The PDK used here is IHP SG13G2 with a modified .lib file: the timing, capacitance and power values were changed, while the .lef, .gds and wire RC files are unchanged. All results below are for the modified .lib, and differ from what the original PDK gives.

==> config.mk <==
export PLATFORM = ihp-sg13g2
export DESIGN_NAME = vector_adder_issue_ctrl
export DESIGN_NICKNAME = d
export VERILOG_FILES = /design/src/rtl/vector_adder_issue_ctrl.sv
export SDC_FILE = /design/constraint.sdc
export NUM_CORES = 1
export LEC_CHECK = 0
export CORE_ASPECT_RATIO = 2
export CORE_MARGIN = 20
export CORE_UTILIZATION = 45
export DETAILED_ROUTE_END_ITERATION = 10
export DONT_BUFFER_PORTS = 1
export LIB_FILES = /design/modified/sg13g2_stdcell_typ_1p20V_25C.lib
export PLACE_DENSITY = 0.72
export SYNTH_ARGS = -nofsm -noshare
export SYNTH_HDL_FRONTEND = slang
export SYNTH_SLANG_ARGS = --single-unit
==> constraint.sdc <==
create_clock -name clk_i -period 5.8 [get_ports clk_i]
set_input_delay 0.58 -clock clk_i [delete_from_list [all_inputs] [get_ports clk_i]]
set_output_delay 0.58 -clock clk_i [all_outputs]
set_load 0.01 [all_outputs]
==> src/rtl/vector_adder_issue_ctrl.sv <==
// Issue controller for vector_adder: accepts a row, adds a bias snapshot through the
// adder, supervises the adder with a timeout and forwards the result on a valid/ready stream.
module vector_adder_issue_ctrl #(
   parameter int DATA_WIDTH = 16,
   parameter int NUM_UNITS  = 4,
   parameter int TIMEOUT    = 255
) (
   input  logic                                  clk_i,
   input  logic                                  reset_i,
   input  logic                                  bias_wr_en_i,
   input  logic [((NUM_UNITS > 1) ? $clog2(NUM_UNITS) : 1)-1:0] bias_wr_idx_i,
   input  logic [DATA_WIDTH-1:0]                 bias_wr_data_i,
   input  logic                                  in_valid_i,
   output logic                                  in_ready_o,
   input  logic [DATA_WIDTH-1:0]                 in_x_i [NUM_UNITS],
   input  logic [NUM_UNITS-1:0]                  in_mask_i,
   output logic                                  add_start_o,
   output logic [NUM_UNITS-1:0]                  add_active_units_o,
   output logic [DATA_WIDTH-1:0]                 add_x_o [NUM_UNITS],
   output logic [DATA_WIDTH-1:0]                 add_bias_o [NUM_UNITS],
   input  logic [DATA_WIDTH-1:0]                 add_out_i [NUM_UNITS],
   input  logic                                  add_ready_i,
   output logic                                  out_valid_o,
   input  logic                                  out_ready_i,
   output logic [DATA_WIDTH-1:0]                 out_data_o [NUM_UNITS],
   output logic [NUM_UNITS-1:0]                  out_mask_o,
   output logic                                  timeout_err_o
);

   localparam int IDX_W = (NUM_UNITS > 1) ? $clog2(NUM_UNITS) : 1;
   localparam int CNT_W = $clog2(TIMEOUT + 1);

   typedef enum logic [1:0] {S_IDLE, S_ISSUE, S_WAIT, S_OUTPUT} state_e;

   state_e                  state_q;
   logic                    in_ready_q;
   logic                    add_start_q;
   logic [NUM_UNITS-1:0]    add_active_q;
   logic [DATA_WIDTH-1:0]   add_x_q    [NUM_UNITS];
   logic [DATA_WIDTH-1:0]   add_bias_q [NUM_UNITS];
   logic [DATA_WIDTH-1:0]   bias_q     [NUM_UNITS];
   logic [DATA_WIDTH-1:0]   out_data_q [NUM_UNITS];
   logic [DATA_WIDTH-1:0]   result_d   [NUM_UNITS];
   logic [NUM_UNITS-1:0]    out_mask_q;
   logic                    out_valid_q;
   logic                    timeout_q;
   logic [CNT_W-1:0]        cnt_q;

   always_ff @(posedge clk_i or posedge reset_i) begin
      if (reset_i) begin
         for (int i = 0; i < NUM_UNITS; i++) bias_q[i] <= '0;
      end else if (bias_wr_en_i) begin
         for (int i = 0; i < NUM_UNITS; i++) begin
            if (bias_wr_idx_i == IDX_W'(i)) bias_q[i] <= bias_wr_data_i;
         end
      end
   end

   // Inactive lanes may carry anything from the adder, so they are forced to zero.
   always_comb begin
      for (int i = 0; i < NUM_UNITS; i++) begin
         result_d[i] = add_active_q[i] ? add_out_i[i] : '0;
      end
   end

   always_ff @(posedge clk_i or posedge reset_i) begin
      if (reset_i) begin
         state_q      <= S_IDLE;
         in_ready_q   <= 1'b0;
         add_start_q  <= 1'b0;
         add_active_q <= '0;
         out_mask_q   <= '0;
         out_valid_q  <= 1'b0;
         timeout_q    <= 1'b0;
         cnt_q        <= '0;
         for (int i = 0; i < NUM_UNITS; i++) begin
            add_x_q[i]    <= '0;
            add_bias_q[i] <= '0;
            out_data_q[i] <= '0;
         end
      end else begin
         case (state_q)
            S_IDLE: begin
               in_ready_q <= 1'b1;
               if (in_valid_i && in_ready_q) begin
                  in_ready_q <= 1'b0;
                  if (in_mask_i != '0) begin
                     state_q      <= S_ISSUE;
                     add_start_q  <= 1'b1;
                     add_active_q <= in_mask_i;
                     for (int i = 0; i < NUM_UNITS; i++) begin
                        add_x_q[i]    <= in_x_i[i];
                        add_bias_q[i] <= bias_q[i];
                     end
                  end else begin
                     state_q    <= S_OUTPUT;
                     out_mask_q <= '0;
                     for (int i = 0; i < NUM_UNITS; i++) out_data_q[i] <= '0;
                  end
               end
            end
            S_ISSUE: begin
               add_start_q <= 1'b0;
               state_q     <= S_WAIT;
            end
            // Ready is only trusted here; one seen during ISSUE belongs to an older request.
            S_WAIT: begin
               if (add_ready_i || (cnt_q == CNT_W'(TIMEOUT - 1))) begin
                  state_q      <= S_OUTPUT;
                  cnt_q        <= '0;
                  add_active_q <= '0;
                  out_mask_q   <= add_ready_i ? add_active_q : '0;
                  timeout_q    <= timeout_q | ~add_ready_i;
                  for (int i = 0; i < NUM_UNITS; i++) begin
                     out_data_q[i] <= add_ready_i ? result_d[i] : '0;
                     add_x_q[i]    <= '0;
                     add_bias_q[i] <= '0;
                  end
               end else begin
                  cnt_q <= cnt_q + 1'b1;
               end
            end
            S_OUTPUT: begin
               if (!out_valid_q) begin
                  out_valid_q <= 1'b1;
               end else if (out_ready_i) begin
                  out_valid_q <= 1'b0;
                  in_ready_q  <= 1'b1;
                  state_q     <= S_IDLE;
               end
            end
            default: state_q <= S_IDLE;
         endcase
      end
   end

   assign in_ready_o         = in_ready_q;
   assign add_start_o        = add_start_q;
   assign add_active_units_o = add_active_q;
   assign add_x_o            = add_x_q;
   assign add_bias_o         = add_bias_q;
   assign out_valid_o        = out_valid_q;
   assign out_data_o         = out_data_q;
   assign out_mask_o         = out_mask_q;
   assign timeout_err_o      = timeout_q;

endmodule

==> ihp-sg13g2_excerpts/config.mk <==
# From ihp-sg13g2/config.mk (excerpt)
# A value set with ?= is a default, which the design's own settings replace.
export DONT_USE_CELLS += \
sg13g2_lgcp_1 \
sg13g2_sighold \
sg13g2_slgcp_1 \
sg13g2_dfrbp_2
export MIN_ROUTING_LAYER    ?= Metal2
export MAX_ROUTING_LAYER    ?= Metal5
==> ihp-sg13g2_excerpts/tech.lef <==
# From ihp-sg13g2/lef/sg13g2_tech.lef (excerpt)
LAYER Metal1
  TYPE ROUTING ;
  DIRECTION HORIZONTAL ;
  PITCH 0.42 ;
  WIDTH 0.16 ;
END Metal1
LAYER Metal2
  TYPE ROUTING ;
  DIRECTION VERTICAL ;
  PITCH 0.48 ;
  WIDTH 0.20 ;
END Metal2
LAYER Metal3
  TYPE ROUTING ;
  DIRECTION HORIZONTAL ;
  PITCH 0.42 ;
  WIDTH 0.20 ;
END Metal3
LAYER Metal4
  TYPE ROUTING ;
  DIRECTION VERTICAL ;
  PITCH 0.48 ;
  WIDTH 0.20 ;
END Metal4
LAYER Metal5
  TYPE ROUTING ;
  DIRECTION HORIZONTAL ;
  PITCH 0.42 ;
  WIDTH 0.20 ;
END Metal5
# From ihp-sg13g2/lef/sg13g2_stdcell.lef (excerpt)
SITE CoreSite
  CLASS CORE ;
  SIZE 0.48 BY 3.78 ;
END CoreSite
==> ihp-sg13g2_excerpts/setRC.tcl <==
# From ihp-sg13g2/setRC.tcl (excerpt)
# kohm/um and pF/um, for estimates until the routed wires are extracted.
set_layer_rc -layer Metal2 -resistance 2.53519E-03 -capacitance 1.69121E-04
set_layer_rc -layer Metal3 -resistance 1.54329E-03 -capacitance 1.82832E-04
set_layer_rc -layer Metal4 -resistance 6.31424E-04 -capacitance 1.66454E-04
set_layer_rc -layer Metal5 -resistance 6.84051E-04 -capacitance 8.57431E-05
set_wire_rc -signal -resistance 2.07259E-03 -capacitance 1.73072E-04
set_wire_rc -clock -resistance 2.48603E-03 -capacitance 1.44812E-04
==> ihp-sg13g2_excerpts/modified/cells.lib <==
/* modified .lib (not the original values) */
/* Excerpt of the modified library that the flow read. Cells: for some kinds of gate, the type with
   the most instances after synthesis. It also covers part of the worst setup path after synthesis.
   Some of that path's arcs have their delay table, with only the index points near the path's slews
   and loads. Further tables are examples, with their first few index points only. Everything else
   is left out. */
/* /design/modified/sg13g2_stdcell_typ_1p20V_25C.lib (modified) */
library (sg13g2_stdcell_typ_1p20V_25C) {
  delay_model : table_lookup;
  capacitive_load_unit (1,pf);
  leakage_power_unit : "1pW";
  time_unit : "1ns";
  voltage_unit : "1V";
  nom_voltage : 1.2;
  power_lut_template (POWER_7x7ds1) {
    variable_1 : input_transition_time;
    variable_2 : total_output_net_capacitance;
  }
  lu_table_template (TIMING_DELAY_7x7ds1) {
    variable_1 : input_net_transition;
    variable_2 : total_output_net_capacitance;
  }
  power_lut_template (passive_POWER_7x1ds1) {
    variable_1 : input_transition_time;
  }
  cell (sg13g2_a21oi_1) {
    area : 9.072;
    cell_leakage_power : 77.8444;
    pin (Y) {
      direction : "output";
      function : "!((A1*A2)+B1)";
      timing () {
        related_pin : "A1";
        timing_sense : negative_unate;
        timing_type : combinational;
        cell_rise (TIMING_DELAY_7x7ds1) {
          index_1 ("0.0186, 0.0966, 0.174");
          index_2 ("0.001, 0.0234");
          values ( \
            "0.03659, 0.139388", \
            "0.0566653, 0.164706", \
            "0.0676545, 0.185993" \
          );
        }
      }
    }
    pin (A1) {
      direction : "input";
      capacitance : 0.00400851;
      rise_capacitance : 0.00397127;
      fall_capacitance : 0.00404575;
    }
    pin (A2) {
      direction : "input";
      capacitance : 0.00405582;
      rise_capacitance : 0.00411744;
      fall_capacitance : 0.0039942;
    }
    pin (B1) {
      direction : "input";
      capacitance : 0.00382813;
      rise_capacitance : 0.0039219;
      fall_capacitance : 0.00373436;
    }
  }
  cell (sg13g2_and3_1) {
    area : 12.7008;
    cell_leakage_power : 118.796;
    pin (X) {
      direction : "output";
      function : "(A*B*C)";
      timing () {
        related_pin : "A";
        timing_sense : positive_unate;
        timing_type : combinational;
        cell_rise (TIMING_DELAY_7x7ds1) {
          index_1 ("0.0186, 0.0966, 0.174");
          index_2 ("0.001, 0.0234, 0.039");
          values ( \
            "0.0638293, 0.117511, 0.148724", \
            "0.086407, 0.140451, 0.171869", \
            "0.102843, 0.157976, 0.18941" \
          );
        }
      }
    }
    pin (A) {
      direction : "input";
      capacitance : 0.00301751;
      rise_capacitance : 0.00300903;
      fall_capacitance : 0.00302597;
    }
    pin (B) {
      direction : "input";
      capacitance : 0.00299215;
      rise_capacitance : 0.00304227;
      fall_capacitance : 0.00294203;
    }
    pin (C) {
      direction : "input";
      capacitance : 0.00300175;
      rise_capacitance : 0.00306617;
      fall_capacitance : 0.00293734;
    }
  }
  cell (sg13g2_buf_2) {
    area : 9.072;
    cell_leakage_power : 132.528;
    pin (X) {
      direction : "output";
      function : "A";
      timing () {
        related_pin : "A";
        timing_sense : positive_unate;
        timing_type : combinational;
        cell_rise (TIMING_DELAY_7x7ds1) {
          index_1 ("0.0186, 0.0966");
          index_2 ("0.001, 0.0468, 0.078");
          values ( \
            "0.0454153, 0.102224, 0.137673", \
            "0.0757418, 0.133426, 0.168836" \
          );
        }
      }
    }
    pin (A) {
      direction : "input";
      capacitance : 0.00335265;
      rise_capacitance : 0.00340864;
      fall_capacitance : 0.00329667;
    }
  }
  cell (sg13g2_buf_8) {
    area : 23.5872;
    pin (X) {
      direction : "output";
      function : "A";
      timing () {
        related_pin : "A";
        timing_sense : positive_unate;
        timing_type : combinational;
        cell_rise (TIMING_DELAY_7x7ds1) {
          index_1 ("0.0186, 0.0966");
          index_2 ("0.001, 0.1872");
          values ( \
            "0.045255, 0.104256", \
            "0.0758796, 0.135833" \
          );
        }
      }
    }
    pin (A) {
      direction : "input";
      capacitance : 0.0109642;
      rise_capacitance : 0.0111473;
      fall_capacitance : 0.0107811;
    }
  }
  cell (sg13g2_dfrbpq_1) {
    area : 48.9888;
    cell_leakage_power : 556.462;
    pin (Q) {
      direction : "output";
      function : "IQ";
      timing () {
        related_pin : "CLK";
        timing_sense : non_unate;
        timing_type : rising_edge;
        cell_rise (TIMING_DELAY_7x7ds1) {
          index_1 ("0.0186, 0.0966, 0.174");
          index_2 ("0.001, 0.0234");
          values ( \
            "0.090661, 0.128502", \
            "0.112452, 0.150627", \
            "0.12734, 0.165445" \
          );
        }
      }
    }
    pin (CLK) {
      direction : "input";
      capacitance : 0.00274198;
      rise_capacitance : 0.00293966;
      fall_capacitance : 0.00251136;
      internal_power () {
        rise_power (passive_POWER_7x1ds1) {
          index_1 ("0.0186, 0.0966, 0.174");
          values ( \
            "0.00684902, 0.00660951, 0.00662588" \
          );
        }
      }
    }
    pin (D) {
      direction : "input";
      capacitance : 0.00140542;
      rise_capacitance : 0.00139543;
      fall_capacitance : 0.00141542;
    }
    pin (RESET_B) {
      direction : "input";
      capacitance : 0.00503579;
      rise_capacitance : 0.00504562;
      fall_capacitance : 0.0050276;
    }
    ff (IQ,IQN) {
      clear : "RESET_B'";
      clocked_on : "CLK";
      next_state : "D";
    }
  }
  cell (sg13g2_inv_1) {
    area : 5.4432;
    cell_leakage_power : 70.5636;
    pin (Y) {
      direction : "output";
      function : "!(A)";
      timing () {
        related_pin : "A";
        timing_sense : negative_unate;
        timing_type : combinational;
        cell_rise (TIMING_DELAY_7x7ds1) {
          index_1 ("0.0186, 0.0966");
          index_2 ("0.001, 0.0234");
          values ( \
            "0.0205647, 0.0848969", \
            "0.0398334, 0.127379" \
          );
        }
      }
    }
    pin (A) {
      direction : "input";
      capacitance : 0.00389973;
      rise_capacitance : 0.00397011;
      fall_capacitance : 0.00382937;
    }
  }
  cell (sg13g2_mux2_1) {
    area : 18.144;
    cell_leakage_power : 261.119;
    pin (X) {
      direction : "output";
      function : "(!S*A0)+(S*A1)";
      timing () {
        related_pin : "A0";
        timing_sense : positive_unate;
        timing_type : combinational;
        cell_rise (TIMING_DELAY_7x7ds1) {
          index_1 ("0.0186, 0.0966, 0.174");
          index_2 ("0.001, 0.0234");
          values ( \
            "0.0419918, 0.0795274", \
            "0.0608677, 0.0985802", \
            "0.0737127, 0.1119" \
          );
        }
      }
      internal_power () {
        related_pin : "S";
        rise_power (POWER_7x7ds1) {
          index_1 ("0.0186, 0.0966, 0.174");
          index_2 ("0.001, 0.0234");
          values ( \
            "0.0084414, 0.00879535", \
            "0.00835645, 0.00869246", \
            "0.00832743, 0.0085976" \
          );
        }
      }
    }
    pin (A0) {
      direction : "input";
      capacitance : 0.0030308;
      rise_capacitance : 0.00307708;
      fall_capacitance : 0.00298451;
    }
    pin (A1) {
      direction : "input";
      capacitance : 0.00314422;
      rise_capacitance : 0.00319032;
      fall_capacitance : 0.00309813;
    }
    pin (S) {
      direction : "input";
      capacitance : 0.00550484;
      rise_capacitance : 0.00555528;
      fall_capacitance : 0.00545439;
    }
  }
  cell (sg13g2_nand2_1) {
    area : 7.2576;
    cell_leakage_power : 43.0602;
    pin (Y) {
      direction : "output";
      function : "!(A*B)";
    }
    pin (A) {
      direction : "input";
      capacitance : 0.00421346;
      rise_capacitance : 0.00427435;
      fall_capacitance : 0.00415256;
    }
    pin (B) {
      direction : "input";
      capacitance : 0.00434806;
      rise_capacitance : 0.0045202;
      fall_capacitance : 0.00417589;
    }
  }
  cell (sg13g2_nand3b_1) {
    area : 12.7008;
    pin (Y) {
      direction : "output";
      function : "!(!A_N*B*C)";
      timing () {
        related_pin : "A_N";
        timing_sense : positive_unate;
        timing_type : combinational;
        cell_rise (TIMING_DELAY_7x7ds1) {
          index_1 ("0.174, 0.3294");
          index_2 ("0.001, 0.0234, 0.039");
          values ( \
            "0.0843789, 0.134942, 0.168465", \
            "0.107651, 0.159423, 0.192646" \
          );
        }
      }
    }
    pin (A_N) {
      direction : "input";
      capacitance : 0.00324494;
      rise_capacitance : 0.00328868;
      fall_capacitance : 0.00320118;
    }
    pin (B) {
      direction : "input";
      capacitance : 0.00434071;
      rise_capacitance : 0.00449503;
      fall_capacitance : 0.00418637;
    }
    pin (C) {
      direction : "input";
      capacitance : 0.00436517;
      rise_capacitance : 0.00454228;
      fall_capacitance : 0.00418805;
    }
  }
  cell (sg13g2_nor2_1) {
    area : 7.2576;
    cell_leakage_power : 54.7295;
    pin (Y) {
      direction : "output";
      function : "!(A+B)";
      timing () {
        related_pin : "B";
        timing_sense : negative_unate;
        timing_type : combinational;
        cell_fall (TIMING_DELAY_7x7ds1) {
          index_1 ("0.0186, 0.0966");
          index_2 ("0.001, 0.0234, 0.039");
          values ( \
            "0.0190867, 0.0641543, 0.0941436", \
            "0.037581, 0.104209, 0.136756" \
          );
        }
      }
      internal_power () {
        related_pin : "B";
        rise_power (POWER_7x7ds1) {
          index_1 ("0.0186, 0.0966, 0.174");
          index_2 ("0.001, 0.0234, 0.039");
          values ( \
            "0.00191086, 0.00226826, 0.00227041", \
            "0.0018395, 0.00205158, 0.00208197", \
            "0.00197131, 0.00203266, 0.00204895" \
          );
        }
      }
    }
    pin (A) {
      direction : "input";
      capacitance : 0.00377044;
      rise_capacitance : 0.0037351;
      fall_capacitance : 0.00380578;
    }
    pin (B) {
      direction : "input";
      capacitance : 0.00361963;
      rise_capacitance : 0.00371103;
      fall_capacitance : 0.00352822;
    }
  }
  cell (sg13g2_nor4_2) {
    area : 21.7728;
    pin (Y) {
      direction : "output";
      function : "!(A+B+C+D)";
      timing () {
        related_pin : "A";
        timing_sense : negative_unate;
        timing_type : combinational;
        cell_rise (TIMING_DELAY_7x7ds1) {
          index_1 ("0.0186, 0.0966");
          index_2 ("0.001, 0.0468");
          values ( \
            "0.0967475, 0.335919", \
            "0.118894, 0.358544" \
          );
        }
      }
    }
    pin (A) {
      direction : "input";
      capacitance : 0.00714101;
      rise_capacitance : 0.00705851;
      fall_capacitance : 0.0072235;
    }
    pin (B) {
      direction : "input";
      capacitance : 0.00708928;
      rise_capacitance : 0.00706776;
      fall_capacitance : 0.00711078;
    }
    pin (C) {
      direction : "input";
      capacitance : 0.00703335;
      rise_capacitance : 0.00706819;
      fall_capacitance : 0.00699852;
    }
    pin (D) {
      direction : "input";
      capacitance : 0.00686212;
      rise_capacitance : 0.00709116;
      fall_capacitance : 0.00663308;
    }
  }
  cell (sg13g2_o21ai_1) {
    area : 9.072;
    cell_leakage_power : 105.111;
    pin (Y) {
      direction : "output";
      function : "!((A1+A2)*B1)";
      timing () {
        related_pin : "A1";
        timing_sense : negative_unate;
        timing_type : combinational;
        cell_rise (TIMING_DELAY_7x7ds1) {
          index_1 ("0.0186, 0.0966, 0.174");
          index_2 ("0.001, 0.0234, 0.039");
          values ( \
            "0.05481, 0.183374, 0.271407", \
            "0.0781856, 0.209946, 0.298211", \
            "0.0933849, 0.232687, 0.321275" \
          );
        }
      }
    }
    pin (A1) {
      direction : "input";
      capacitance : 0.00320297;
      rise_capacitance : 0.00329097;
      fall_capacitance : 0.00311497;
    }
    pin (A2) {
      direction : "input";
      capacitance : 0.00317357;
      rise_capacitance : 0.00335116;
      fall_capacitance : 0.00299598;
    }
    pin (B1) {
      direction : "input";
      capacitance : 0.00304915;
      rise_capacitance : 0.00313464;
      fall_capacitance : 0.00296366;
    }
  }
  cell (sg13g2_or3_1) {
    area : 12.7008;
    cell_leakage_power : 71.9346;
    pin (X) {
      direction : "output";
      function : "(A+B+C)";
      timing () {
        related_pin : "A";
        timing_sense : positive_unate;
        timing_type : combinational;
        cell_rise (TIMING_DELAY_7x7ds1) {
          index_1 ("0.0186, 0.0966");
          index_2 ("0.001, 0.0234");
          values ( \
            "0.0451895, 0.0925379", \
            "0.0738094, 0.121434" \
          );
        }
      }
    }
    pin (A) {
      direction : "input";
      capacitance : 0.00277583;
      rise_capacitance : 0.00278715;
      fall_capacitance : 0.00276452;
    }
    pin (B) {
      direction : "input";
      capacitance : 0.00270456;
      rise_capacitance : 0.00274389;
      fall_capacitance : 0.00266524;
    }
    pin (C) {
      direction : "input";
      capacitance : 0.0025713;
      rise_capacitance : 0.00267435;
      fall_capacitance : 0.00246825;
    }
  }
  cell (sg13g2_xor2_1) {
    area : 14.5152;
    cell_leakage_power : 96.1048;
    pin (X) {
      direction : "output";
      function : "(A^B)";
      timing () {
        related_pin : "A";
        timing_sense : non_unate;
        timing_type : combinational;
        cell_rise (TIMING_DELAY_7x7ds1) {
          index_1 ("0.0186, 0.0966, 0.174");
          index_2 ("0.001, 0.0234, 0.039");
          values ( \
            "0.0428701, 0.139187, 0.205154", \
            "0.0637579, 0.16335, 0.229532", \
            "0.0765405, 0.18369, 0.250426" \
          );
        }
      }
    }
    pin (A) {
      direction : "input";
      capacitance : 0.00557291;
      rise_capacitance : 0.00563924;
      fall_capacitance : 0.00550657;
    }
    pin (B) {
      direction : "input";
      capacitance : 0.00498154;
      rise_capacitance : 0.00506027;
      fall_capacitance : 0.00490282;
    }
  }
}
# results with the modified .lib
Yosys cells after proc, flatten, opt, wreduce, memory -nomap -nowiden
Cells that the tools add are included.

storage, ports and cells
  bits in registers = 278
  bits of input ports = 156
  output and inout port bits = 204

cells by class
  equality and inequality tests = 13
  add/subtract/negate cells = 1
  bitwise logic cells = 2
  reduce and logical (&&, ||, !) cells = 18
  multiplexer cells = 44

operators by type and width
  operator               number
  $mux W64               8
  $pmux W64 S2           3
  $mux W16               8
  $mux W4                7
  $pmux W4 S2            2
  $ne A2 B2 Y1 const B   6
  $reduce_and A4 Y1      3
  $mux W2                5
  $reduce_and A2 Y1      5
  $add A8 B1 Y8 const B  1
  $eq A2 B2 Y1 const B   4
  $eq A8 B8 Y1 const B   1
  $mux W8                1
  $pmux W2 S4            1
  $mux W1                7
  $reduce_and A3 Y1      2
  $reduce_bool A2 Y1     3
  $eq A2 B1 Y1 const B   2
  $logic_not A2 Y1       2
  $pmux W1 S2            2
  $reduce_bool A4 Y1     1
  $logic_and A1 B1 Y1    1
  $logic_or A1 B1 Y1     1
  $not A1 Y1             1
  $or A1 B1 Y1           1

Longest topological paths before layout
  depth after elaboration = 4
  depth in mapped cells = 8

Worst setup path after synthesis
No wires, ideal clock.

  kind = input port to flip-flop
  from = in in_mask_i[2]
  to = reg add_bias_q, in the netlist add_bias_o[56]
  path buffers = 3
  setup slack = 4,547 ps
  data arrival time = 1,180 ps
  stages = 7
  path through = nor4_2 -> nand3b_1 -> buf_2 -> buf_8 -> buf_8 -> nor2_1 -> nor3_1

between the ends
  longest elaborated chain between the ends = 3

RTL lines
  item                                RTL line  text
  from (decl)                         16        input logic [NUM_UNITS-1:0] in_mask_i,
  $reduce_bool A4 Y1                  87        if (in_mask_i != '0) begin
  $ne A2 B2 Y1 (no source line)       n/a
  $reduce_and A4 Y1 (no source line)  n/a
  to (signal, indexed assignment)     93        add_bias_q[i] <= bias_q[i];
  to (decl)                           40        logic [DATA_WIDTH-1:0] add_bias_q [NUM_UNITS];

No other way between the ends.
A chain may end at the register's enable or synchronous reset.

Use of the excerpt's cells after synthesis
instances and area
  library cell                   number  total area (um^2)
  dfrbpq_1                       278     13,618.9
  nor2_1                         263     1,908.7
  nand2_1                        150     1,088.6
  o21ai_1                        76      689.5
  mux2_1                         64      1,161.2
  buf_2                          37      335.7
  buf_8                          23      542.5
  inv_1                          10      54.4
  xor2_1                         4       58.1
  and3_1                         4       50.8
  a21oi_1                        3       27.2
  nor4_2                         2       43.5
  or3_1                          2       25.4
  nand3b_1                       1       12.7
  types not in the excerpt (18)  177     1,680.1
  all cells                      1,094   21,297.4

Cell delays on the worst setup path before layout
No wires, ideal clock.

launch
  kind = input port to flip-flop
  arrival at the input port = 0.5800 ns

arc by arc
  library cell  timing arc  edges         input slew (ns)  load capacitance (pF)  cell delay (ns)
  nor4_2        A -> Y      fall -> rise  0.0000           0.0189                 0.1848
  nand3b_1      A_N -> Y    rise -> rise  0.1884           0.0034                 0.0920
  buf_2         A -> X      rise -> rise  0.0303           0.0316                 0.0880
  buf_8         A -> X      rise -> rise  0.0605           0.0892                 0.0899
  buf_8         A -> X      rise -> rise  0.0472           0.0371                 0.0680
  nor2_1        B -> Y      rise -> fall  0.0267           0.0035                 0.0263
  nor3_1        C -> Y      fall -> rise  0.0198           0.0014                 0.0512

at the end point
  data arrival time = 1.1802 ns
  required time = 5.7268 ns
  setup slack = 4.5466 ns

# results with the modified .lib
==> run summary <==
## Status
- finished clean — result of the run

## Clock network
- 230 ps — insertion delay to the later sink of the worst-skew pair
- 20 ps — clock edge transition at the registers on the reported setup and hold paths
- built — CTS tree
- 0 — total setup buffers inserted after CTS
- 0 — number of gates resized after cts
- buf_16 — clock root buffer
- 0 — hold_buf cts
- 3 — maximum root-to-sink buffer count
- 278 — clock sinks
- 44 — number of CTS-inserted buffers
- 3 — H-tree depth

## Global routing
- 9 — maximum number of pins on one net before global-route repair
- 68800 um — wire length of the first global-routing pass
- 0 — gr ovfl total
- 8203 — via count of the first global-routing pass
- 9.291% — overall global routing resource usage
- 2 — antenna violations before repair

## Power
- 1.454 uW — leakage component of the power
- 4681 uW — Power Total
- 2022 uV — Worst VDD drop
- 199.2 mW/mm^2 — PwrDens

## Yosys
- dfrbpq_1 — Primary FF master, synth
- 1 — Yosys warning total
- 0.02130 sq mm — netlist area before placement
- 1250 — post-synthesis net count
- 32 — number of distinct library cells after synthesis
- 63.95% — post-synthesis sequential area ratio
- 19.47 sq um — average footprint of a synthesized cell
- 278 — Yosys reg bits
- 1094 — Synth Instances

## Critical path
- async pin — critical path endpoint category
- input pin — category of the worst setup path launch point
- 210 ps — stage delay of the slowest cell on the critical path
- 8 — CP bufs+invs
- input pin to async pin — critical path type
- buf_1 — cell occurring most often along the worst timing path
- 1980 ps — worst endpoint data arrival time
- inv_1 > buf_1 > buf_1 > buf_1 > buf_1 > buf_1 > buf_1 > buf_1 — critical path, cell by cell
- 5930 ps — Worst EP required
- buf_1 — CP max stage cell
- buffers and inverters — category of cells accounting for the largest share of critical-path delay
- 8 — highest net fanout along the worst path

## Drt
- 48400 um — aggregate routed wire length
- 25440 um — DRT Metal2 WL
- 0 — Routed Antenna Nets
- 20990 um — routed length on Metal3
- 40.03 um — Avg WL per Cell
- 0 — DRC viols
- 7.042 — number of vias per cell
- 633 — first-iteration detailed-routing DRC count
- 1967 um — Metal4 wirelength from detailed routing
- 4 — first drt pass iteration count
- 8514 — number of vias after detailed routing

## Hold path
- register to register — path category of the worst min-delay check

## Floorplan
- 45.85% — starting density of the core
- 0 — tap cell count
- 0.04645 sq mm — placeable core region
- 0.06739 sq mm — Die Outline Area
- 347.7 um — DIE HEIGHT
- 360 — IO Pins
- 193.8 um — die boundary width
- 80 — Row Count

## STA
- 0 — final count of negative-setup-slack endpoints
- 1846 ps — Final Critical Period
- 0 ps — Total Negative Setup Slacks
- 5.099 ps — Final Skew
- 174.1 ps — post-route worst hold slack
- 347.3 ps — pin slew with the least headroom to its limit
- 31.83% — Final period util
- no — setup repair after global routing missed its margin
- 0 — pins over their fanout limit
- 0 — final hold viol count
- 3954 ps — worst setup margin
- 86.15% — relative max-transition margin
- 0 — max-slew violations
- 541.7 MHz — maximum achievable frequency

## Place
- 3733 ps — Placement Setup Slack
- 0.5564 — GPL Wtd Cong
- 1159 — Cell Count Post-Placement
- 0 — buffers added on ports
- 39590 um — HPWL after DPL

## Final layout
- 10.36% — area added between synthesis and finish
- dfrbpq_1 (278), nor2_1 (263), nand2_1 (150), buf_1 (144), nor3_1 (131) — commonest cells after routing, fill and taps aside
- dfrbpq_1 — commonest non-fill, non-tap cell in the layout
- 4.632% — share of cells above drive strength 1
- 1209 — filler-free cell count of the finished design
- 1361 — final net count
- 2488 — count of fill cells added during filler insertion
- 0 — diode count

## Run
- 0 — max cap viols

[registers in the layout (all words and copies together) (netlist names), 2 cells and up]
name	count
add_x_o	64
add_active_units_o	4
out_data_o	64
add_bias_o	64
out_mask_o	4
cnt_q	8
state_q	2
bias_q	64
[synth_stat cells, types with 3 or more instances]
| cell type | instances | area share (%) |
|---|---|---|
| dfrbpq_1 | 278 | 64 |
| nor2_1 | 263 | 9.0 |
| nand2_1 | 150 | 5.1 |
| nor3_1 | 131 | 5.6 |
| o21ai_1 | 76 | 3.2 |
| mux2_1 | 64 | 5.5 |
| buf_2 | 37 | 1.6 |
| buf_8 | 23 | 2.5 |
| buf_1 | 15 | 0.51 |
| inv_1 | 10 | 0.26 |
| nand3_1 | 6 | 0.26 |
| and2_1 | 4 | 0.17 |
| and3_1 | 4 | 0.24 |
| xor2_1 | 4 | 0.27 |
| a21oi_1 | 3 | 0.13 |
| buf_4 | 3 | 0.20 |
[metrics by stage]
stage                     area, sq um  util, %
final                           23500    50.60
after global routing            23500    50.60
after CTS                       23500    50.60
after detailed placement        21270    45.79
after global placement          21270    45.79
after floorplan                 21300        -
[final timing paths]
| check | from | endpoint | slack (ps) | cells after the start |
|---|---|---|---|---|
| max in group clk_i | cnt_q[2]$_DFFE_PP0P_ | add_bias_o[61]$_DFFE_PP0P_ | 3990 | 11 |
| min reg2reg | bias_q[0]$_DFFE_PP0P_ | bias_q[0]$_DFFE_PP0P_ | 170 | 1 |
| max reg2reg | cnt_q[2]$_DFFE_PP0P_ | add_bias_o[61]$_DFFE_PP0P_ | 3990 | 11 |
| min | bias_q[0]$_DFFE_PP0P_ | bias_q[0]$_DFFE_PP0P_ | 170 | 1 |
| max | reset_i | add_x_o[38]$_DFFE_PP0P_ | 3950 | 8 |
| min in group asynchronous | reset_i | add_x_o[3]$_DFFE_PP0P_ | 500 | 1 |
[per-layer routing]
layer / share of wire [%] / track usage, % / up-vias
Metal1: - / - / 4071
Metal2: 53 / 24.88 / 4185
Metal3: 43 / 13.19 / 258
Metal4: 4.1 / 0.1671 / 0
Metal5: 0 / 0 / -
[logic make-up after synthesis]
| logic type | count (synthesis) | share of synthesized area [%] |
|---|---|---|
| muxes | 64 | 5.452 |
| AOI/OAI and AO/OA | 84 | 3.654 |
| DFF | 278 | 63.95 |
| and+or+nand+nor | 574 | 21.30 |
| xor gates and xnor gates | 5 | 0.3408 |
| buffers and inverters | 89 | 5.308 |
[area by class of cell]
cell class              instances  area [sq um]  share of cell area, %
flip-flops and latches        278         13620                  57.94
multi-input cells             727          6548                  27.86
clock buffers                  50          2237                  9.518
repair buffers                144          1045                  4.446
inverters                      10         54.43                 0.2316
[where the power goes]
group,internal [uW],total [uW],switching [uW]
sequential,2140,2620,480
combinational,256,698,442
clock,729,1370,635
total,3120,4680,1560
Power figures use the tool's default switching activity.
